[src/rtl/spi_read_pkg.sv]
// Shared definitions for the SPI read sequencer.
// Holds the state encoding and the default frame geometry.
package spi_read_pkg;
  localparam int DEF_FRAME_BITS = 50;
  localparam int DEF_SKIP_BITS  = 18;
  localparam int DEF_NUM_CH     = 4;
  localparam int DEF_GAP_TICKS  = 2;

  typedef enum logic [2:0] {
    S_IDLE,
    S_ARM,
    S_SHIFT,
    S_STORE,
    S_GAP
  } state_t;

  function automatic int ch_width(input int n);
    return (n > 1) ? $clog2(n) : 1;
  endfunction
endpackage

[src/rtl/spi_read_sipo.sv]
// Serial-in parallel-out register for the SPI read sequencer.
// Bits enter at the LSB so the first bit ends up as the MSB.
module spi_read_sipo
  import spi_read_pkg::*;
#(
  parameter int DATA_W = 32
) (
  input  logic              clk_i,
  input  logic              rst_i,
  input  logic              clr,
  input  logic              shift,
  input  logic              din,
  output logic [DATA_W-1:0] q
);

  always_ff @(posedge clk_i or posedge rst_i) begin
    if (rst_i) begin
      q <= '0;
    end else if (clr) begin
      q <= '0;
    end else if (shift) begin
      q <= (q << 1) | DATA_W'(din);
    end
  end

endmodule

[src/rtl/spi_read_seq.sv]
// SPI read sequencer: frames NUM_CH conversions, drops the leading
// SKIP_BITS clocks and presents one MSB-first word per channel.
module spi_read_seq
  import spi_read_pkg::*;
#(
  parameter  int FRAME_BITS = DEF_FRAME_BITS,
  parameter  int SKIP_BITS  = DEF_SKIP_BITS,
  parameter  int NUM_CH     = DEF_NUM_CH,
  parameter  int GAP_TICKS  = DEF_GAP_TICKS,
  localparam int DATA_W     = FRAME_BITS - SKIP_BITS,
  localparam int CNT_W      = $clog2(FRAME_BITS),
  localparam int CH_W       = ch_width(NUM_CH)
) (
  input  logic              clk_i,
  input  logic              rst_i,
  input  logic              strr_i,
  input  logic              cont_i,
  input  logic              abort_i,
  input  logic              slow_clk_i,
  input  logic              miso_i,
  output logic              frame_o,
  output logic [CH_W-1:0]   ch_o,
  output logic [DATA_W-1:0] data_o,
  output logic              valid_o,
  output logic              eor_o,
  output logic              busy_o
);

  localparam logic [CNT_W-1:0] LAST_BIT   = CNT_W'(FRAME_BITS - 1);
  localparam logic [CNT_W-1:0] FIRST_DATA = CNT_W'(SKIP_BITS);
  localparam logic [CNT_W-1:0] LAST_GAP   = CNT_W'(GAP_TICKS - 1);
  localparam logic [CH_W-1:0]  LAST_CH    = CH_W'(NUM_CH - 1);

  state_t            state_q;
  state_t            state_d;
  logic [CNT_W-1:0]  cnt_q;
  logic [CNT_W-1:0]  cnt_d;
  logic [CH_W-1:0]   ch_q;
  logic [CH_W-1:0]   ch_d;
  logic              frame_d;
  logic              valid_d;
  logic              eor_d;
  logic              load;
  logic              sipo_clr;
  logic              sipo_shift;
  logic [DATA_W-1:0] sipo_q;
  logic [DATA_W-1:0] capture;

  spi_read_sipo #(
    .DATA_W(DATA_W)
  ) u_sipo (
    .clk_i(clk_i),
    .rst_i(rst_i),
    .clr  (sipo_clr),
    .shift(sipo_shift),
    .din  (miso_i),
    .q    (sipo_q)
  );

  assign sipo_clr   = (state_q != S_SHIFT);
  assign sipo_shift = (state_q == S_SHIFT) && slow_clk_i
                      && (cnt_q >= FIRST_DATA);
  // word including the LSB being sampled on this tick
  assign capture    = (sipo_q << 1) | DATA_W'(miso_i);

  always_ff @(posedge clk_i or posedge rst_i) begin
    if (rst_i) begin
      state_q <= S_IDLE;
    end else begin
      state_q <= state_d;
    end
  end

  always_comb begin
    state_d = state_q;
    unique case (state_q)
      S_IDLE:  if (strr_i) state_d = S_ARM;
      S_ARM:   state_d = S_SHIFT;
      S_SHIFT: if (slow_clk_i && cnt_q == LAST_BIT) state_d = S_STORE;
      S_STORE: state_d = (ch_q != LAST_CH || cont_i) ? S_GAP : S_IDLE;
      S_GAP:   if (slow_clk_i && cnt_q == LAST_GAP) state_d = S_ARM;
      default: state_d = S_IDLE;
    endcase
    if (abort_i) state_d = S_IDLE;
  end

  always_comb begin
    frame_d = (state_d == S_SHIFT);
    valid_d = (state_d == S_STORE);
    eor_d   = (state_d == S_IDLE);
    load    = (state_d == S_STORE);
  end

  always_comb begin
    cnt_d = '0;
    ch_d  = ch_q;
    unique case (state_q)
      S_IDLE: ch_d = '0;
      S_SHIFT: begin
        if (slow_clk_i) cnt_d = (cnt_q == LAST_BIT) ? '0 : cnt_q + 1'b1;
        else cnt_d = cnt_q;
      end
      S_STORE: ch_d = (ch_q != LAST_CH) ? ch_q + 1'b1 : '0;
      S_GAP: begin
        if (slow_clk_i) cnt_d = (cnt_q == LAST_GAP) ? '0 : cnt_q + 1'b1;
        else cnt_d = cnt_q;
      end
      default: cnt_d = '0;
    endcase
    if (abort_i) cnt_d = '0;
  end

  always_ff @(posedge clk_i or posedge rst_i) begin
    if (rst_i) begin
      cnt_q   <= '0;
      ch_q    <= '0;
      frame_o <= 1'b0;
      valid_o <= 1'b0;
      eor_o   <= 1'b1;
      data_o  <= '0;
      ch_o    <= '0;
    end else begin
      cnt_q   <= cnt_d;
      ch_q    <= ch_d;
      frame_o <= frame_d;
      valid_o <= valid_d;
      eor_o   <= eor_d;
      if (load) begin
        data_o <= capture;
        ch_o   <= ch_q;
      end
    end
  end

  assign busy_o = ~eor_o;

endmodule
[config.mk]
export PLATFORM = asap7
export DESIGN_NAME = spi_read_seq
export DESIGN_NICKNAME = d
export VERILOG_FILES = /design/src/rtl/spi_read_pkg.sv /design/src/rtl/spi_read_sipo.sv /design/src/rtl/spi_read_seq.sv
export SDC_FILE = /design/constraint.sdc
export NUM_CORES = 1
export LEC_CHECK = 0
export BUFFER_PORTS_ARGS = -buffer_cell BUFx2_ASAP7_75t_R
export CAP_MARGIN = 20
export CELL_PAD_IN_SITES_DETAIL_PLACEMENT = 1
export CELL_PAD_IN_SITES_GLOBAL_PLACEMENT = 2
export CORE_MARGIN = 2.5
export CORE_UTILIZATION = 38
export CORNER = BC
export CTS_BUF_LIST = BUFx4_ASAP7_75t_R
export CTS_CLUSTER_DIAMETER = 50
export DETAILED_ROUTE_END_ITERATION = 8
export HOLD_SLACK_MARGIN = 3.0
export MAX_ROUTING_LAYER = M5
export PLACE_DENSITY_LB_ADDON = 0.12
export SLEW_MARGIN = 10
export SYNTH_ARGS = -nofsm -noshare
export SYNTH_HDL_FRONTEND = slang
export SYNTH_SLANG_ARGS = --single-unit
[constraint.sdc]
# times in ps, capacitances in fF
create_clock -name clk_i -period 230 [get_ports clk_i]
set_clock_uncertainty 10 [all_clocks]
set_input_delay 34.5 -clock clk_i [delete_from_list [all_inputs] [get_ports clk_i]]
set_output_delay 34.5 -clock clk_i [all_outputs]
set_load 1 [all_outputs]
Word-level counts from Yosys, hierarchy flattened
Index checks and enable logic that the tools add are counted.
Storage, ports and cells
  register bits: 79
  latch bits: 0
  RAM bits: 0
  memory bits (read-only): 0
  input port bits: 7
  logic and storage cells: 52
  memories: 0
Operators by class
  add/sub/neg operators: 2
  $mul: 0
  div/mod/pow operators: 0
  magnitude comparators: 1
  equality and inequality tests: 12
  shift-type cells: 0
  multiplexer cells: 16
  bitwise logic cells: 2
  reductions and logical operators: 10
Operators with widths (number)
  two-way mux 31 bit: 2
  bitwise OR 32 x 1 -> 32 bit: 1
  two-way mux 6 bit: 5
  two-way mux 3 bit: 5
  one-hot mux 3 bit (5 select lines): 1
  == test 3 x 2 -> 1 bit, second input constant: 4
  one-hot mux 6 bit (2 select lines): 1
  adder 6 x 1 -> 6 bit, second input constant: 1
  == test 6 x 1 -> 1 bit, second input constant: 1
  == test 6 bit, second input constant: 1
  >= comparator 6 x 5 -> 1 bit, second input constant: 1
  logical NOT 3 bit: 2
  != test 3 bit, second input constant: 2
  logical AND 1 bit: 4
  one-hot mux 2 bit (2 select lines): 1
  nonzero test 2 bit: 2
  == test 3 x 1 -> 1 bit, second input constant: 1
  == test 3 bit, second input constant: 1
  != test 3 x 2 -> 1 bit, second input constant: 1
  adder 2 x 1 -> 2 bit, second input constant: 1
  two-way mux 2 bit: 1
  != test 2 bit, second input constant: 1
  AND reduction 2 bit: 1
  logical OR 1 bit: 1
  NOT 1 bit: 1

Depth between registers and ports, before layout
Gate-level depths: netlist of run 1.
  word-level depth: 6
  gate-level depth with buffers: 7

Cells and area by module
From an unflattened synthesis of run 1, not the netlist that was laid out.
Second synthesis, totals
  cell total of the unflattened synthesis: 397
  area, all modules: 58.276 µm²
Modules (own cells, without submodules)
  spi_read_seq: instances 1, cells an instance 255, area an instance 36.508 µm²
  spi_read_sipo: instances 1, cells an instance 142, area an instance 21.768 µm²

Worst setup path after synthesis of run 1
Ideal clock, no wire load.
  kind: reg2reg
  from: reg state_q[0]
  to: reg data_o[0]
  setup time: 14.8 ps
  arrival time: 181.4 ps
  data required time: 205.2 ps
  setup slack: 23.8 ps
  cell stages (with the launch flop): 7
  path buffers: 3
  clock period less this slack: 206.2 ps
  path through: DFFASRHQNx1 -> BUFx2 -> AND4x1 -> BUFx2 -> BUFx2 -> AO221x1 -> OA211x2
Between the ends
  longest elaborated chain between the ends: 4
Ends and longest elaborated chain
  start: declaration: RTL line spi_read_seq.sv:34  | state_t state_q;
  start signal: assignment: RTL line spi_read_seq.sv:70  | state_q <= state_d;
  == test 3 bit (tied with other cells): RTL line spi_read_seq.sv:76  | unique case (state_q)
  one-hot mux 3 bit (5 select lines) *: RTL line spi_read_seq.sv:76
  two-way mux 3 bit *: RTL line spi_read_seq.sv:84  | if (abort_i) state_d = S_IDLE;
  == test 3 x 2 -> 1 bit *: RTL line spi_read_seq.sv:91  | load = (state_d == S_STORE);
  end signal: assignment: RTL line spi_read_seq.sv:129  | data_o <= capture;
  end: declaration: RTL line spi_read_seq.sv:23  | output logic [DATA_W-1:0] data_o,
Mark *: on every way between the ends. The rest lies on a longest branch, timed or not.
A chain may end at the register's enable or synchronous reset.

Worst setup path in the final report of run 1
  from: reg state_q[0]
  to: reg data_o[13]
The elaborated chain is that of the path after synthesis.

==> results_tabular.tex, run 1 <==
\begin{tabular}{lr}
\hline
Metric & Value \\
\hline
\multicolumn{2}{l}{\textbf{GRT}} \\
Global-route wire length before repair & 2580 microns \\
Via count of the first global-routing pass & 4,678 \\
Maximum number of pins on one net before global-route repair & 32 \\
GRT Residual Overflow & 0 \\
All-layer global routing usage & 7.65\% \\
\multicolumn{2}{l}{\textbf{Floorplanning}} \\
Row count & 49 \\
Height of the die & 18.5 microns \\
Die area & 341 sq um \\
Die width & 18.5 microns \\
Number of primary I/O pins & 45 \\
Core outline area & 177 sq um \\
Effective utilization at floorplan & 38.9\% \\
\multicolumn{2}{l}{\textbf{STA}} \\
Endpoints failing setup & 0 \\
Actual slew at the worst max-slew pin & 106 ps \\
Final number of hold-violating endpoints & 0 \\
Minimum clock period after layout & 218 ps \\
Count of pins over their slew limit & 0 \\
Total Neg Setup Slack & 0 ps \\
RSZ-0062 raised after global routing & no \\
Share of the clock period used by the worst path after layout & 94.8\% \\
Top achievable clock speed & 4590 MHz \\
Max transition margin & 66.8\% \\
\multicolumn{2}{l}{\textbf{Routing}} \\
DRC violation count after routing & 0 \\
Count of nets left with antenna violations after detail routing & 0 \\
Mean number of vias per cell & 6.81 \\
Total length of routed wires & 1670 microns \\
Pre-Repair DR Iteration Count & 5 \\
Drt wl/cell & 2.30 microns \\
Via count & 4,934 \\
Initial detailed-routing violation count & 169 \\
\multicolumn{2}{l}{\textbf{Logic synthesis}} \\
Post-synthesis cell area & 68.9 sq um \\
Most instantiated cells after synthesis & NAND2x1\_ASAP7\_75t\_R, INVx1\_ASAP7\_75t\_R, DFFASRHQNx1\_ASAP7\_75t\_R, OA211x2\_ASAP7\_75t\_R, OR2x2\_ASAP7\_75t\_R \\
Synth warn & 1 \\
Avg Synthesized Cell Area & 0.138 sq um \\
Area share of the leading cell type in the synthesized netlist & 43.4\% \\
Most used flip-flop cell after synthesis & DFFASRHQNx1\_ASAP7\_75t\_R \\
Largest area contributor in the netlist & DFFASRHQNx1\_ASAP7\_75t\_R \\
Number of register bits inferred by synthesis & 79 \\
Post-synthesis cell type count & 33 \\
Largest cells by area after synthesis & DFFASRHQNx1\_ASAP7\_75t\_R, NAND2x1\_ASAP7\_75t\_R, OA211x2\_ASAP7\_75t\_R \\
Sequential-to-total area share from yosys stat & 43.4\% \\
Proportion of synthesized flip-flops having asynchronous set or reset & 100\% \\
Number of standard cells after synthesis & 500 \\
Most numerous cell in the Yosys netlist & NAND2x1\_ASAP7\_75t\_R \\
\multicolumn{2}{l}{\textbf{Setup path}} \\
Startpoint-to-endpoint class of the critical path & reg2reg \\
CP max stage delay & 67 ps \\
Crit-path cells & XNOR2x1 > OR3x1 > BUFx3 > NAND2x1 > OA211x2 \\
Critical path data required time & 254 ps \\
Family with the most delay on the worst path & flip-flops \\
Critical path fanouts, max & 18 \\
Number of buffer and inverter instances along the worst setup path & 1 \\
Critical-path cell with the highest stage delay & DFFASRHQNx1\_ASAP7\_75t\_R \\
Startpoint types & flip-flop \\
CP Data Arrival Time & 242 ps \\
Element type at the critical path end & flip-flop \\
\multicolumn{2}{l}{\textbf{Placed design}} \\
Placer congestion estimate & 0.582 \\
Buffers on Ports & 44 \\
Post-Place Cell Area & 77.7 sq um \\
Total instance count after detailed placement & 707 \\
Detailed placement HPWL & 1120 microns \\
\multicolumn{2}{l}{\textbf{Finish}} \\
Sequential cell area in the final layout & 29.9 sq um \\
Synthesis-to-finish area growth & 14.9\% \\
Nets@finish & 631 \\
Count of fill cells added during filler insertion & 1,171 \\
Number of antenna repair diodes & 0 \\
Area of the multi-input gates & 31.4 sq um \\
Number of cells in the finished layout apart from fillers & 724 \\
Fin area & 79.2 sq um \\
Share of post-route cells with drive strength above 1 & 33.9\% \\
\multicolumn{2}{l}{\textbf{Job}} \\
Count of maximum capacitance violations & 0 \\
\multicolumn{2}{l}{\textbf{Worst hold path}} \\
Worst hold path type & in2reg \\
\multicolumn{2}{l}{\textbf{Clocking}} \\
Post-CTS Resized & 0 \\
CTS H-Tree Depth & 3 \\
Number of hold-repair buffers added at the cts stage & 4 \\
Clock root buffer & BUFx4\_ASAP7\_75t\_R \\
Worst-Skew Late Latency & 47 ps \\
Clock sink count & 79 \\
Number of buffers inserted during clock tree synthesis & 9 \\
Clock transition at the register clock pins on the worst setup and hold paths after CTS & 18 ps \\
Maximum root-to-sink buffer count & 2 \\
CTS tree & built \\
Setup repair bufs after CTS & 0 \\
\multicolumn{2}{l}{\textbf{Pwr}} \\
Peak VDD IR & 3.74 mV \\
Leak pwr & 39.2 nW \\
Power per cell area & 12,600 nW/um\^{}2 \\
\multicolumn{2}{l}{\textbf{Outcome}} \\
Outcome & finished, final reports clean \\
\hline
\end{tabular}
## kinds of logic after synthesis
kind of cell           count (synthesis)  share of synthesized area [%]
other                                  1                         0.0635
flip-flops                            79                           43.4
AO/OA/AOI/OAI                        128                           23.9
XOR/XNOR                               5                           1.18
buffers and inverters                128                           11.0
AND/OR/NAND/NOR                      159                           20.5
## state kept, by name (all words and copies together) (netlist names)
signal and cells:
state_q 3, valid_o 1, ch_q 2, u_sipo.q 31, cnt_q 6, ch_o 2
eor_o 1, data_o 32, frame_o 1
## tightest hold or removal path: cells and delay by family
kind	cells	cell delay (ps)
buffers and inverters	2	29
AO/OA/AOI/OAI	1	11
## power breakdown
part,switching (W),leakage [nW],internal [W],total [W]
logic,0.000165,30.4,0.000175,0.000340
registers,0.0000262,8.01,0.000350,0.000376
clock network,0.000179,0.815,0.0000994,0.000279
## stage by stage
step           worst slack [ps]  hold WS (ps)  utilization (%)  total power, W
4_1_cts                    12.7          4.75             44.7         0.00100
6_report                   11.9          6.81             44.7        0.000994
3_3_place_gp               18.2          44.9             43.9        0.000723
2_1_floorplan              23.8          35.0                -        0.000653
3_5_place_dp               15.8          45.7             43.9        0.000727
5_1_grt                    6.03          4.80             44.7         0.00104
## routing by layer
| metal | routed length (microns) | GRT usage [%] | vias up |
|---|---|---|---|
| M1 | - | - | 1842 |
| M3 | 789 | 11.3 | 243 |
| M6 | 0 | - | 0 |
| M2 | 714 | 14.2 | 2817 |
| M7 | 0 | - | - |
| M4 | 129 | 1.65 | 32 |
| M5 | 31 | 1.33 | 0 |
## layout by cell type (no fill, tap or decap), types with 3 or more instances in the layout
cell type	netlist	routed
NAND2x1_ASAP7_75t_R	99	99
INVx1_ASAP7_75t_R	80	79
DFFASRHQNx1_ASAP7_75t_R	79	79
TIEHIx1_ASAP7_75t_R	1	79
OA211x2_ASAP7_75t_R	66	66
BUFx2_ASAP7_75t_R	32	48
OR2x2_ASAP7_75t_R	37	37
AO221x1_ASAP7_75t_R	34	34
BUFx3_ASAP7_75t_R	7	27
BUFx4_ASAP7_75t_R	0	9
AO21x1_ASAP7_75t_R	9	8
INVx2_ASAP7_75t_R	2	7
BUFx6f_ASAP7_75t_R	6	6
NOR2x1_ASAP7_75t_R	5	5
OR3x1_ASAP7_75t_R	5	5
AND3x1_ASAP7_75t_R	4	4
OAI21x1_ASAP7_75t_R	4	4
AO31x2_ASAP7_75t_R	3	3
AND4x1_ASAP7_75t_R	3	3
AOI221x1_ASAP7_75t_R	3	3
OR4x1_ASAP7_75t_R	3	3
## area by class of cell
| cell class | instances | area share [%] |
|---|---|---|
| inverters | 82 | 4.58 |
| multi-input cells | 292 | 39.7 |
| clock inverters | 4 | 0.295 |
| repair buffers | 81 | 8.51 |
| tie cells | 79 | 4.36 |
| flip-flops and latches | 79 | 37.8 |
| clock buffers | 9 | 1.16 |
| well taps | 98 | 3.61 |
## worst paths after layout
path	start	to	slack (ps)	cells past startpoint
worst max-delay path	state_q[0]	data_o[13]	12	5
worst min-delay path	abort_i	cnt_q[5]	7	3
worst max register to register	state_q[0]	data_o[13]	12	5
worst min register to register	state_q[1]	ch_q[1]	46	1
max in group asynchronous	rst_i	cnt_q[4]	133	4
min in group asynchronous	rst_i	u_sipo.q[7]	9	3
Power figures use the tool's default switching activity.
==> run 2: changes to the inputs <==
- CORE_UTILIZATION: 38 -> 42
- clock period: 230 -> 250 ps (I/O delays scaled with it)
==> results_tabular.tex, run 2 (synthesized netlist as in run 1, its figures left out) <==
\begin{tabular}{lr}
\hline
Metric & Value \\
\hline
\multicolumn{2}{l}{\textbf{Finish}} \\
Register ranked first by flip-flop count & data\_o (unchanged) \\
Registers with the most flip-flops & data\_o (32), u\_sipo.q (31), cnt\_q (6) (unchanged) \\
Synthesis-to-finish area growth & 13.6\% (was 14.9\%) \\
Count of fill cells added during filler insertion & 1,110 (was 1,171) \\
Leading cell type in the layout, fill and taps excluded & NAND2x1\_ASAP7\_75t\_R (unchanged) \\
Number of antenna repair diodes & 0 (unchanged) \\
Share of post-route cells with drive strength above 1 & 32.9\% (was 33.9\%) \\
Flip-flop count of the largest register, all copies and words added & 32 (unchanged) \\
Most used cells in the layout excluding fill and tap cells & NAND2x1\_ASAP7\_75t\_R, INVx1\_ASAP7\_75t\_R, DFFASRHQNx1\_ASAP7\_75t\_R, TIEHIx1\_ASAP7\_75t\_R, OA211x2\_ASAP7\_75t\_R (unchanged) \\
Fin area & 78.3 sq um (was 79.2 sq um) \\
Nets@finish & 619 (was 631) \\
Number of cells in the finished layout apart from fillers & 709 (was 724) \\
\multicolumn{2}{l}{\textbf{STA}} \\
Share of the clock period used by the worst path after layout & 89.6\% (was 94.8\%) \\
Top achievable clock speed & 4460 MHz (was 4590 MHz) \\
Actual slew at the worst max-slew pin & 99.9 ps (was 106 ps) \\
Total Neg Setup Slack & 0 ps (unchanged) \\
Endpoints failing setup & 0 (unchanged) \\
Max transition margin & 68.8\% (was 66.8\%) \\
Worst-case hold slack & 6.21 ps (was 6.81 ps) \\
RSZ-0062 raised after global routing & no (unchanged) \\
Count of pins over their slew limit & 0 (unchanged) \\
Minimum clock period after layout & 224 ps (was 218 ps) \\
Final number of hold-violating endpoints & 0 (unchanged) \\
\multicolumn{2}{l}{\textbf{Routing}} \\
Total length of routed wires & 1600 microns (was 1670 microns) \\
Count of nets left with antenna violations after detail routing & 0 (unchanged) \\
DRC violation count after routing & 0 (unchanged) \\
Via count & 4,979 (was 4,934) \\
Mean number of vias per cell & 7.02 (was 6.81) \\
Initial detailed-routing violation count & 166 (was 169) \\
Pre-Repair DR Iteration Count & 5 (unchanged) \\
Drt wl/cell & 2.26 microns (was 2.30 microns) \\
\multicolumn{2}{l}{\textbf{Setup path}} \\
Critical path data required time & 283 ps (was 254 ps) \\
CP Data Arrival Time & 257 ps (was 242 ps) \\
Startpoint types & flip-flop (unchanged) \\
Element type at the critical path end & flip-flop (unchanged) \\
Startpoint-to-endpoint class of the critical path & reg2reg (unchanged) \\
Critical path fanouts, max & 36 (was 18) \\
\multicolumn{2}{l}{\textbf{Clocking}} \\
CTS tree & built (unchanged) \\
Clock sink count & 79 (unchanged) \\
Number of buffers inserted during clock tree synthesis & 9 (unchanged) \\
Clock transition at the register clock pins on the worst setup and hold paths after CTS & 18 ps (about the same) \\
Worst-Skew Late Latency & 47 ps (about the same) \\
CTS H-Tree Depth & 3 (unchanged) \\
Maximum root-to-sink buffer count & 2 (unchanged) \\
Setup repair bufs after CTS & 0 (unchanged) \\
Clock root buffer & BUFx4\_ASAP7\_75t\_R (unchanged) \\
\multicolumn{2}{l}{\textbf{GRT}} \\
All-layer global routing usage & 7.80\% (was 7.65\%) \\
Via count of the first global-routing pass & 4,622 (was 4,678) \\
Maximum number of pins on one net before global-route repair & 38 (was 32) \\
Global-route wire length before repair & 2490 microns (was 2580 microns) \\
GRT Residual Overflow & 0 (unchanged) \\
\multicolumn{2}{l}{\textbf{Floorplanning}} \\
Effective utilization at floorplan & 43.6\% (was 38.9\%) \\
Number of primary I/O pins & 45 (unchanged) \\
Row count & 46 (was 49) \\
Die width & 17.8 microns (was 18.5 microns) \\
Height of the die & 17.8 microns (was 18.5 microns) \\
Core outline area & 158 sq um (was 177 sq um) \\
Die area & 317 sq um (was 341 sq um) \\
\multicolumn{2}{l}{\textbf{Placed design}} \\
Buffers on Ports & 44 (unchanged) \\
Placer congestion estimate & 0.561 (was 0.582) \\
Post-Place Cell Area & 76.6 sq um (was 77.7 sq um) \\
Total instance count after detailed placement & 690 (was 707) \\
Detailed placement HPWL & 1060 microns (was 1120 microns) \\
\multicolumn{2}{l}{\textbf{Worst hold path}} \\
Worst hold path type & in2reg (unchanged) \\
\multicolumn{2}{l}{\textbf{Pwr}} \\
Peak VDD IR & 2.93 mV (was 3.74 mV) \\
Power per cell area & 12,100 nW/um\^{}2 (was 12,600 nW/um\^{}2) \\
Leak pwr & 38.1 nW (was 39.2 nW) \\
\multicolumn{2}{l}{\textbf{Job}} \\
Count of maximum capacitance violations & 0 (unchanged) \\
\multicolumn{2}{l}{\textbf{Outcome}} \\
Outcome & finished, final reports clean (unchanged) \\
\hline
\end{tabular}
run 2: changes by cell type in the layout (fill, tap and decap cells not counted):
cell,delta
BUFx3_ASAP7_75t_R,-11
INVx3_ASAP7_75t_R,+2
INVx2_ASAP7_75t_R,-2
BUFx2_ASAP7_75t_R,-1
BUFx4_ASAP7_75t_R,+3
run 2: where the power goes:
| part | internal [W] | switching (W) |
|---|---|---|
| Clock | 0.000121 | 0.000171 |
| Combinational | 0.000159 | 0.000150 |
| Sequential | 0.000322 | 0.0000244 |
run 2: metrics by stage:
step / power [W] / util, % / setup WS [ps]
2_1_floorplan: 0.000600 / - / 43.8
5_1_grt: 0.000981 / 49.5 / 20.3
3_5_place_dp: 0.000665 / 48.4 / 31.9
3_3_place_gp: 0.000660 / 48.4 / 34.6
4_1_cts: 0.000953 / 49.5 / 29.4
6_report: 0.000946 / 49.5 / 26.0
run 2: worst max-delay path, cell delays in order, from the launching register on:
cell	delay [ps]
DFFASRHQNx1_ASAP7_75t_R	67
AND4x2_ASAP7_75t_R	53
AOI22x1_ASAP7_75t_R	13
BUFx3_ASAP7_75t_R	34
OA211x2_ASAP7_75t_R	32
run 2: routing by layer:
metal | wire (microns) | track usage, %
M2 | 633 | 13.1
M3 | 806 | 12.6
M4 | 123 | 1.67
M5 | 39 | 1.49
M6 | 0 | -
M7 | 0 | -
run 2: area by class of cell:
| cell class | instances | area, sq um | area share (%) |
|---|---|---|---|
| Multi-Input combinational cell | 292 | 31.4 | 40.1 |
| Sequential cell | 79 | 29.9 | 38.2 |
| Timing Repair Buffer | 69 | 5.70 | 7.28 |
| Inverter | 82 | 3.63 | 4.64 |
| Tie cell | 79 | 3.46 | 4.41 |
| Tap cell | 92 | 2.68 | 3.43 |
| Clock buffer | 12 | 1.22 | 1.56 |
| Clock inverter | 4 | 0.262 | 0.335 |
run 2: worst paths after layout:
path	slack, ps	from	endpoint	cells after the start
min in group asynchronous	8	rst_i	data_o[20]	3
setup / recovery	26	state_q[0]	data_o[3]	4
hold reg to reg	50	u_sipo.q[14]	data_o[15]	2
hold / removal	6	slow_clk_i	cnt_q[4]	2
setup reg to reg	26	state_q[0]	data_o[3]	4
max in group asynchronous	152	rst_i	u_sipo.q[23]	4
run 2: what timing repair did:
item / in CTS / in global routing
endpoints found under the hold margin: 27 / 0
gates resized for setup: 0 / 0
hold buffers: 3 / 0
==> run 3: changes to the inputs <==
- ABC_AREA: default -> 1
- CORE_UTILIZATION: 42 -> 41
==> results_tabular.tex, run 3 <==
\begin{tabular}{lr}
\hline
Metric & Value \\
\hline
\multicolumn{2}{l}{\textbf{Clocking}} \\
Clock sink count & 79 (unchanged) \\
Clock root buffer & BUFx4\_ASAP7\_75t\_R (unchanged) \\
CTS H-Tree Depth & 3 (unchanged) \\
Worst-Skew Late Latency & 48 ps (was 47 ps) \\
Number of buffers inserted during clock tree synthesis & 9 (unchanged) \\
Clock transition at the register clock pins on the worst setup and hold paths after CTS & 18 ps (about the same) \\
Setup repair bufs after CTS & 0 (unchanged) \\
CTS tree & built (unchanged) \\
Maximum root-to-sink buffer count & 2 (unchanged) \\
\multicolumn{2}{l}{\textbf{Finish}} \\
Number of antenna repair diodes & 0 (unchanged) \\
Sequential cell area in the final layout & 29.9 sq um (unchanged) \\
Register ranked first by flip-flop count & data\_o (unchanged) \\
Most used cells in the layout excluding fill and tap cells & NAND2x1\_ASAP7\_75t\_R, INVx1\_ASAP7\_75t\_R, DFFASRHQNx1\_ASAP7\_75t\_R, TIEHIx1\_ASAP7\_75t\_R, BUFx2\_ASAP7\_75t\_R (was NAND2x1\_ASAP7\_75t\_R, INVx1\_ASAP7\_75t\_R, DFFASRHQNx1\_ASAP7\_75t\_R, TIEHIx1\_ASAP7\_75t\_R, OA211x2\_ASAP7\_75t\_R) \\
Flip-flop count of the largest register, all copies and words added & 32 (unchanged) \\
Share of post-route cells with drive strength above 1 & 21.0\% (was 32.9\%) \\
Leading cell type in the layout, fill and taps excluded & NAND2x1\_ASAP7\_75t\_R (unchanged) \\
Registers with the most flip-flops & data\_o (32), u\_sipo.q (31), cnt\_q (6) (unchanged) \\
Count of fill cells added during filler insertion & 1,040 (was 1,110) \\
Number of cells in the finished layout apart from fillers & 684 (was 709) \\
Area of the multi-input gates & 27.8 sq um (was 31.4 sq um) \\
Post-layout util & 49.3\% (was 49.5\%) \\
Nets@finish & 596 (was 619) \\
Synthesis-to-finish area growth & 16.7\% (was 13.6\%) \\
\multicolumn{2}{l}{\textbf{Setup path}} \\
Critical path fanouts, max & 26 (was 36) \\
Startpoint-to-endpoint class of the critical path & reg2reg (unchanged) \\
Startpoint types & flip-flop (unchanged) \\
CP Data Arrival Time & 255 ps (was 257 ps) \\
Element type at the critical path end & flip-flop (unchanged) \\
Critical path data required time & 274 ps (was 283 ps) \\
\multicolumn{2}{l}{\textbf{Placed design}} \\
Detailed placement HPWL & 834 microns (was 1060 microns) \\
Buffers on Ports & 44 (unchanged) \\
Total instance count after detailed placement & 664 (was 690) \\
Placer congestion estimate & 0.549 (was 0.561) \\
\multicolumn{2}{l}{\textbf{Pwr}} \\
Power per cell area & 9700 nW/um\^{}2 (was 12,100 nW/um\^{}2) \\
Leak pwr & 34.4 nW (was 38.1 nW) \\
Part of the power in the clock network & 37.7\% (was 30.8\%) \\
Share of power burned in combinational logic & 21.1\% (was 32.6\%) \\
Switching component of the power & 0.000281 W (was 0.000345 W) \\
Int Power & 0.000438 W (was 0.000601 W) \\
Relative contribution of sequential cells to total power & 41.1\% (was 36.6\%) \\
Peak VDD IR & 2.30 mV (was 2.93 mV) \\
Switching fraction of total power & 39.1\% (was 36.4\%) \\
\multicolumn{2}{l}{\textbf{Logic synthesis}} \\
Largest cells by area after synthesis & DFFASRHQNx1\_ASAP7\_75t\_R, NAND2x1\_ASAP7\_75t\_R, OAI21x1\_ASAP7\_75t\_R (was DFFASRHQNx1\_ASAP7\_75t\_R, NAND2x1\_ASAP7\_75t\_R, OA211x2\_ASAP7\_75t\_R) \\
Proportion of synthesized flip-flops having asynchronous set or reset & 100\% (unchanged) \\
Post-synthesis cell area & 63.5 sq um (was 68.9 sq um) \\
Most instantiated cells after synthesis & NAND2x1\_ASAP7\_75t\_R, INVx1\_ASAP7\_75t\_R, DFFASRHQNx1\_ASAP7\_75t\_R, NOR2x1\_ASAP7\_75t\_R, OAI21x1\_ASAP7\_75t\_R (was NAND2x1\_ASAP7\_75t\_R, INVx1\_ASAP7\_75t\_R, DFFASRHQNx1\_ASAP7\_75t\_R, OA211x2\_ASAP7\_75t\_R, OR2x2\_ASAP7\_75t\_R) \\
Sequential-to-total area share from yosys stat & 47.1\% (was 43.4\%) \\
Area share of the leading cell type in the synthesized netlist & 47.1\% (was 43.4\%) \\
Dominant combinational cell family by area after synthesis & simple AND/OR/NAND/NOR gates (was compound AO/OA/AOI/OAI gates) \\
Post-synthesis cell type count & 28 (was 33) \\
Synthesized-area fraction occupied by adder cells & 0\% (unchanged) \\
Number of register bits inferred by synthesis & 79 (unchanged) \\
Largest area contributor in the netlist & DFFASRHQNx1\_ASAP7\_75t\_R (unchanged) \\
Simple-gate share of the synthesized area & 33.2\% (was 20.5\%) \\
Fraction of the mapped netlist area in compound gates & 9.84\% (was 23.9\%) \\
Avg Synthesized Cell Area & 0.139 sq um (was 0.138 sq um) \\
Most used flip-flop cell after synthesis & DFFASRHQNx1\_ASAP7\_75t\_R (unchanged) \\
Most numerous cell in the Yosys netlist & NAND2x1\_ASAP7\_75t\_R (unchanged) \\
Number of standard cells after synthesis & 458 (was 500) \\
Synth warn & 1 (unchanged) \\
Parity-gate share of the synthesized area counting xor and xnor cells & 0.757\% (was 1.18\%) \\
\multicolumn{2}{l}{\textbf{STA}} \\
Actual slew at the worst max-slew pin & 116 ps (was 99.9 ps) \\
Max transition margin & 63.8\% (was 68.8\%) \\
Share of the clock period used by the worst path after layout & 92.3\% (was 89.6\%) \\
Count of pins over their slew limit & 0 (unchanged) \\
Minimum clock period after layout & 231 ps (was 224 ps) \\
RSZ-0062 raised after global routing & no (unchanged) \\
Final number of hold-violating endpoints & 0 (unchanged) \\
Endpoints failing setup & 0 (unchanged) \\
Top achievable clock speed & 4330 MHz (was 4460 MHz) \\
Total Neg Setup Slack & 0 ps (unchanged) \\
\multicolumn{2}{l}{\textbf{Floorplanning}} \\
Die width & 17.4 microns (was 17.8 microns) \\
Row count & 45 (was 46) \\
Core outline area & 150 sq um (was 158 sq um) \\
Die area & 304 sq um (was 317 sq um) \\
Number of primary I/O pins & 45 (unchanged) \\
Effective utilization at floorplan & 42.3\% (was 43.6\%) \\
Height of the die & 17.4 microns (was 17.8 microns) \\
\multicolumn{2}{l}{\textbf{GRT}} \\
Maximum number of pins on one net before global-route repair & 31 (was 38) \\
Global-route wire length before repair & 1870 microns (was 2490 microns) \\
All-layer global routing usage & 6.16\% (was 7.80\%) \\
GRT Residual Overflow & 0 (unchanged) \\
Via count of the first global-routing pass & 3,892 (was 4,622) \\
\multicolumn{2}{l}{\textbf{Routing}} \\
Count of nets left with antenna violations after detail routing & 0 (unchanged) \\
Pre-Repair DR Iteration Count & 3 (was 5) \\
Mean number of vias per cell & 5.60 (was 7.02) \\
Drt wl/cell & 1.64 microns (was 2.26 microns) \\
Initial detailed-routing violation count & 39 (was 166) \\
Total length of routed wires & 1120 microns (was 1600 microns) \\
Via count & 3,828 (was 4,979) \\
DRC violation count after routing & 0 (unchanged) \\
\multicolumn{2}{l}{\textbf{Job}} \\
Count of maximum capacitance violations & 0 (unchanged) \\
\multicolumn{2}{l}{\textbf{Outcome}} \\
Outcome & finished, final reports clean (unchanged) \\
\multicolumn{2}{l}{\textbf{Worst hold path}} \\
Worst hold path type & in2async (was in2reg) \\
\hline
\end{tabular}
## run 3: changes by cell type after synthesis, moves of 21 or more
cell,before,now
NAND2x1_ASAP7_75t_R,99,120
NOR2x1_ASAP7_75t_R,5,46
AO221x1_ASAP7_75t_R,34,0
BUFx2_ASAP7_75t_R,32,11
OR2x2_ASAP7_75t_R,37,0
OA211x2_ASAP7_75t_R,66,0
NAND2x2_ASAP7_75t_R,0,29
OAI21x1_ASAP7_75t_R,4,40
## run 3: through the flow
| stage | hold slack [ps] | setup WS (ps) | total power [W] | area (sq um) |
|---|---|---|---|---|
| 2_1_floorplan | 23.2 | 29.0 | 0.000428 | 67.0 |
| 3_3_place_gp | 28.0 | 25.5 | 0.000456 | 72.4 |
| 3_5_place_dp | 29.4 | 23.7 | 0.000457 | 72.4 |
| 4_1_cts | 5.55 | 19.1 | 0.000729 | 74.1 |
| 5_1_grt | 5.08 | 9.16 | 0.000751 | 74.1 |
| 6_report | 7.39 | 19.2 | 0.000719 | 74.1 |
## run 3: worst paths after layout
check                           slack, ps  cells after the start            to          from
min in group clk_i                      8                      4     data_o[0]        miso_i
worst min register to register         29                      1  u_sipo.q[30]  u_sipo.q[30]
worst min-delay path                    7                      3  u_sipo.q[11]         rst_i
worst max register to register         19                      6       ch_o[1]    state_q[0]
worst max-delay path                   19                      6       ch_o[1]    state_q[0]
max in group asynchronous             153                      4  u_sipo.q[23]         rst_i
## run 3: power groups by stage
stage | Clock, W | Combinational [W] | Sequential [W]
6_report | 0.000271 | 0.000152 | 0.000296
5_1_grt | 0.000293 | 0.000162 | 0.000296
4_1_cts | 0.000279 | 0.000154 | 0.000296
3_5_place_dp | 0 | 0.000152 | 0.000304
3_3_place_gp | 0 | 0.000151 | 0.000304
2_1_floorplan | 0 | 0.000126 | 0.000303
## run 3: cells by family after synthesis
logic type | Yosys count
AND/OR/NAND/NOR | 213
buffers and inverters | 107
flip-flops | 79
AO/OA/AOI/OAI | 55
XOR/XNOR | 3
other | 1
## run 3: repair_timing
action                                 in CTS  in global routing
resized for setup                           0                  0
hold buffers                                4                  0
endpoints found under the hold margin      26                  0
## run 3: final cells by class
type	count	area share (%)
Clock buffer	10	1.38
Tap cell	90	3.54
Tie cell	79	4.66
Timing Repair Buffer	61	6.73
Inverter	88	5.27
Clock inverter	6	0.511
Sequential cell	79	40.4
Multi-Input combinational cell	271	37.5
## run 3: worst max-delay path, cell delays in order (launching register included)
cell and delay [ps]:
DFFASRHQNx1_ASAP7_75t_R 63, AND2x4_ASAP7_75t_R 28, OR4x2_ASAP7_75t_R 37, AOI21x1_ASAP7_75t_R 17, BUFx6f_ASAP7_75t_R 27, NAND2x1_ASAP7_75t_R 16
NAND2x2_ASAP7_75t_R 12
## run 3: per-layer routing
metal	global-route usage [%]	vias to the layer above	wire [microns]
M1	-	1524	-
M2	10.3	2176	453
M3	9.43	97	560
M4	2.08	31	82
M5	1.26	0	26
M6	-	0	0
M7	-	-	0
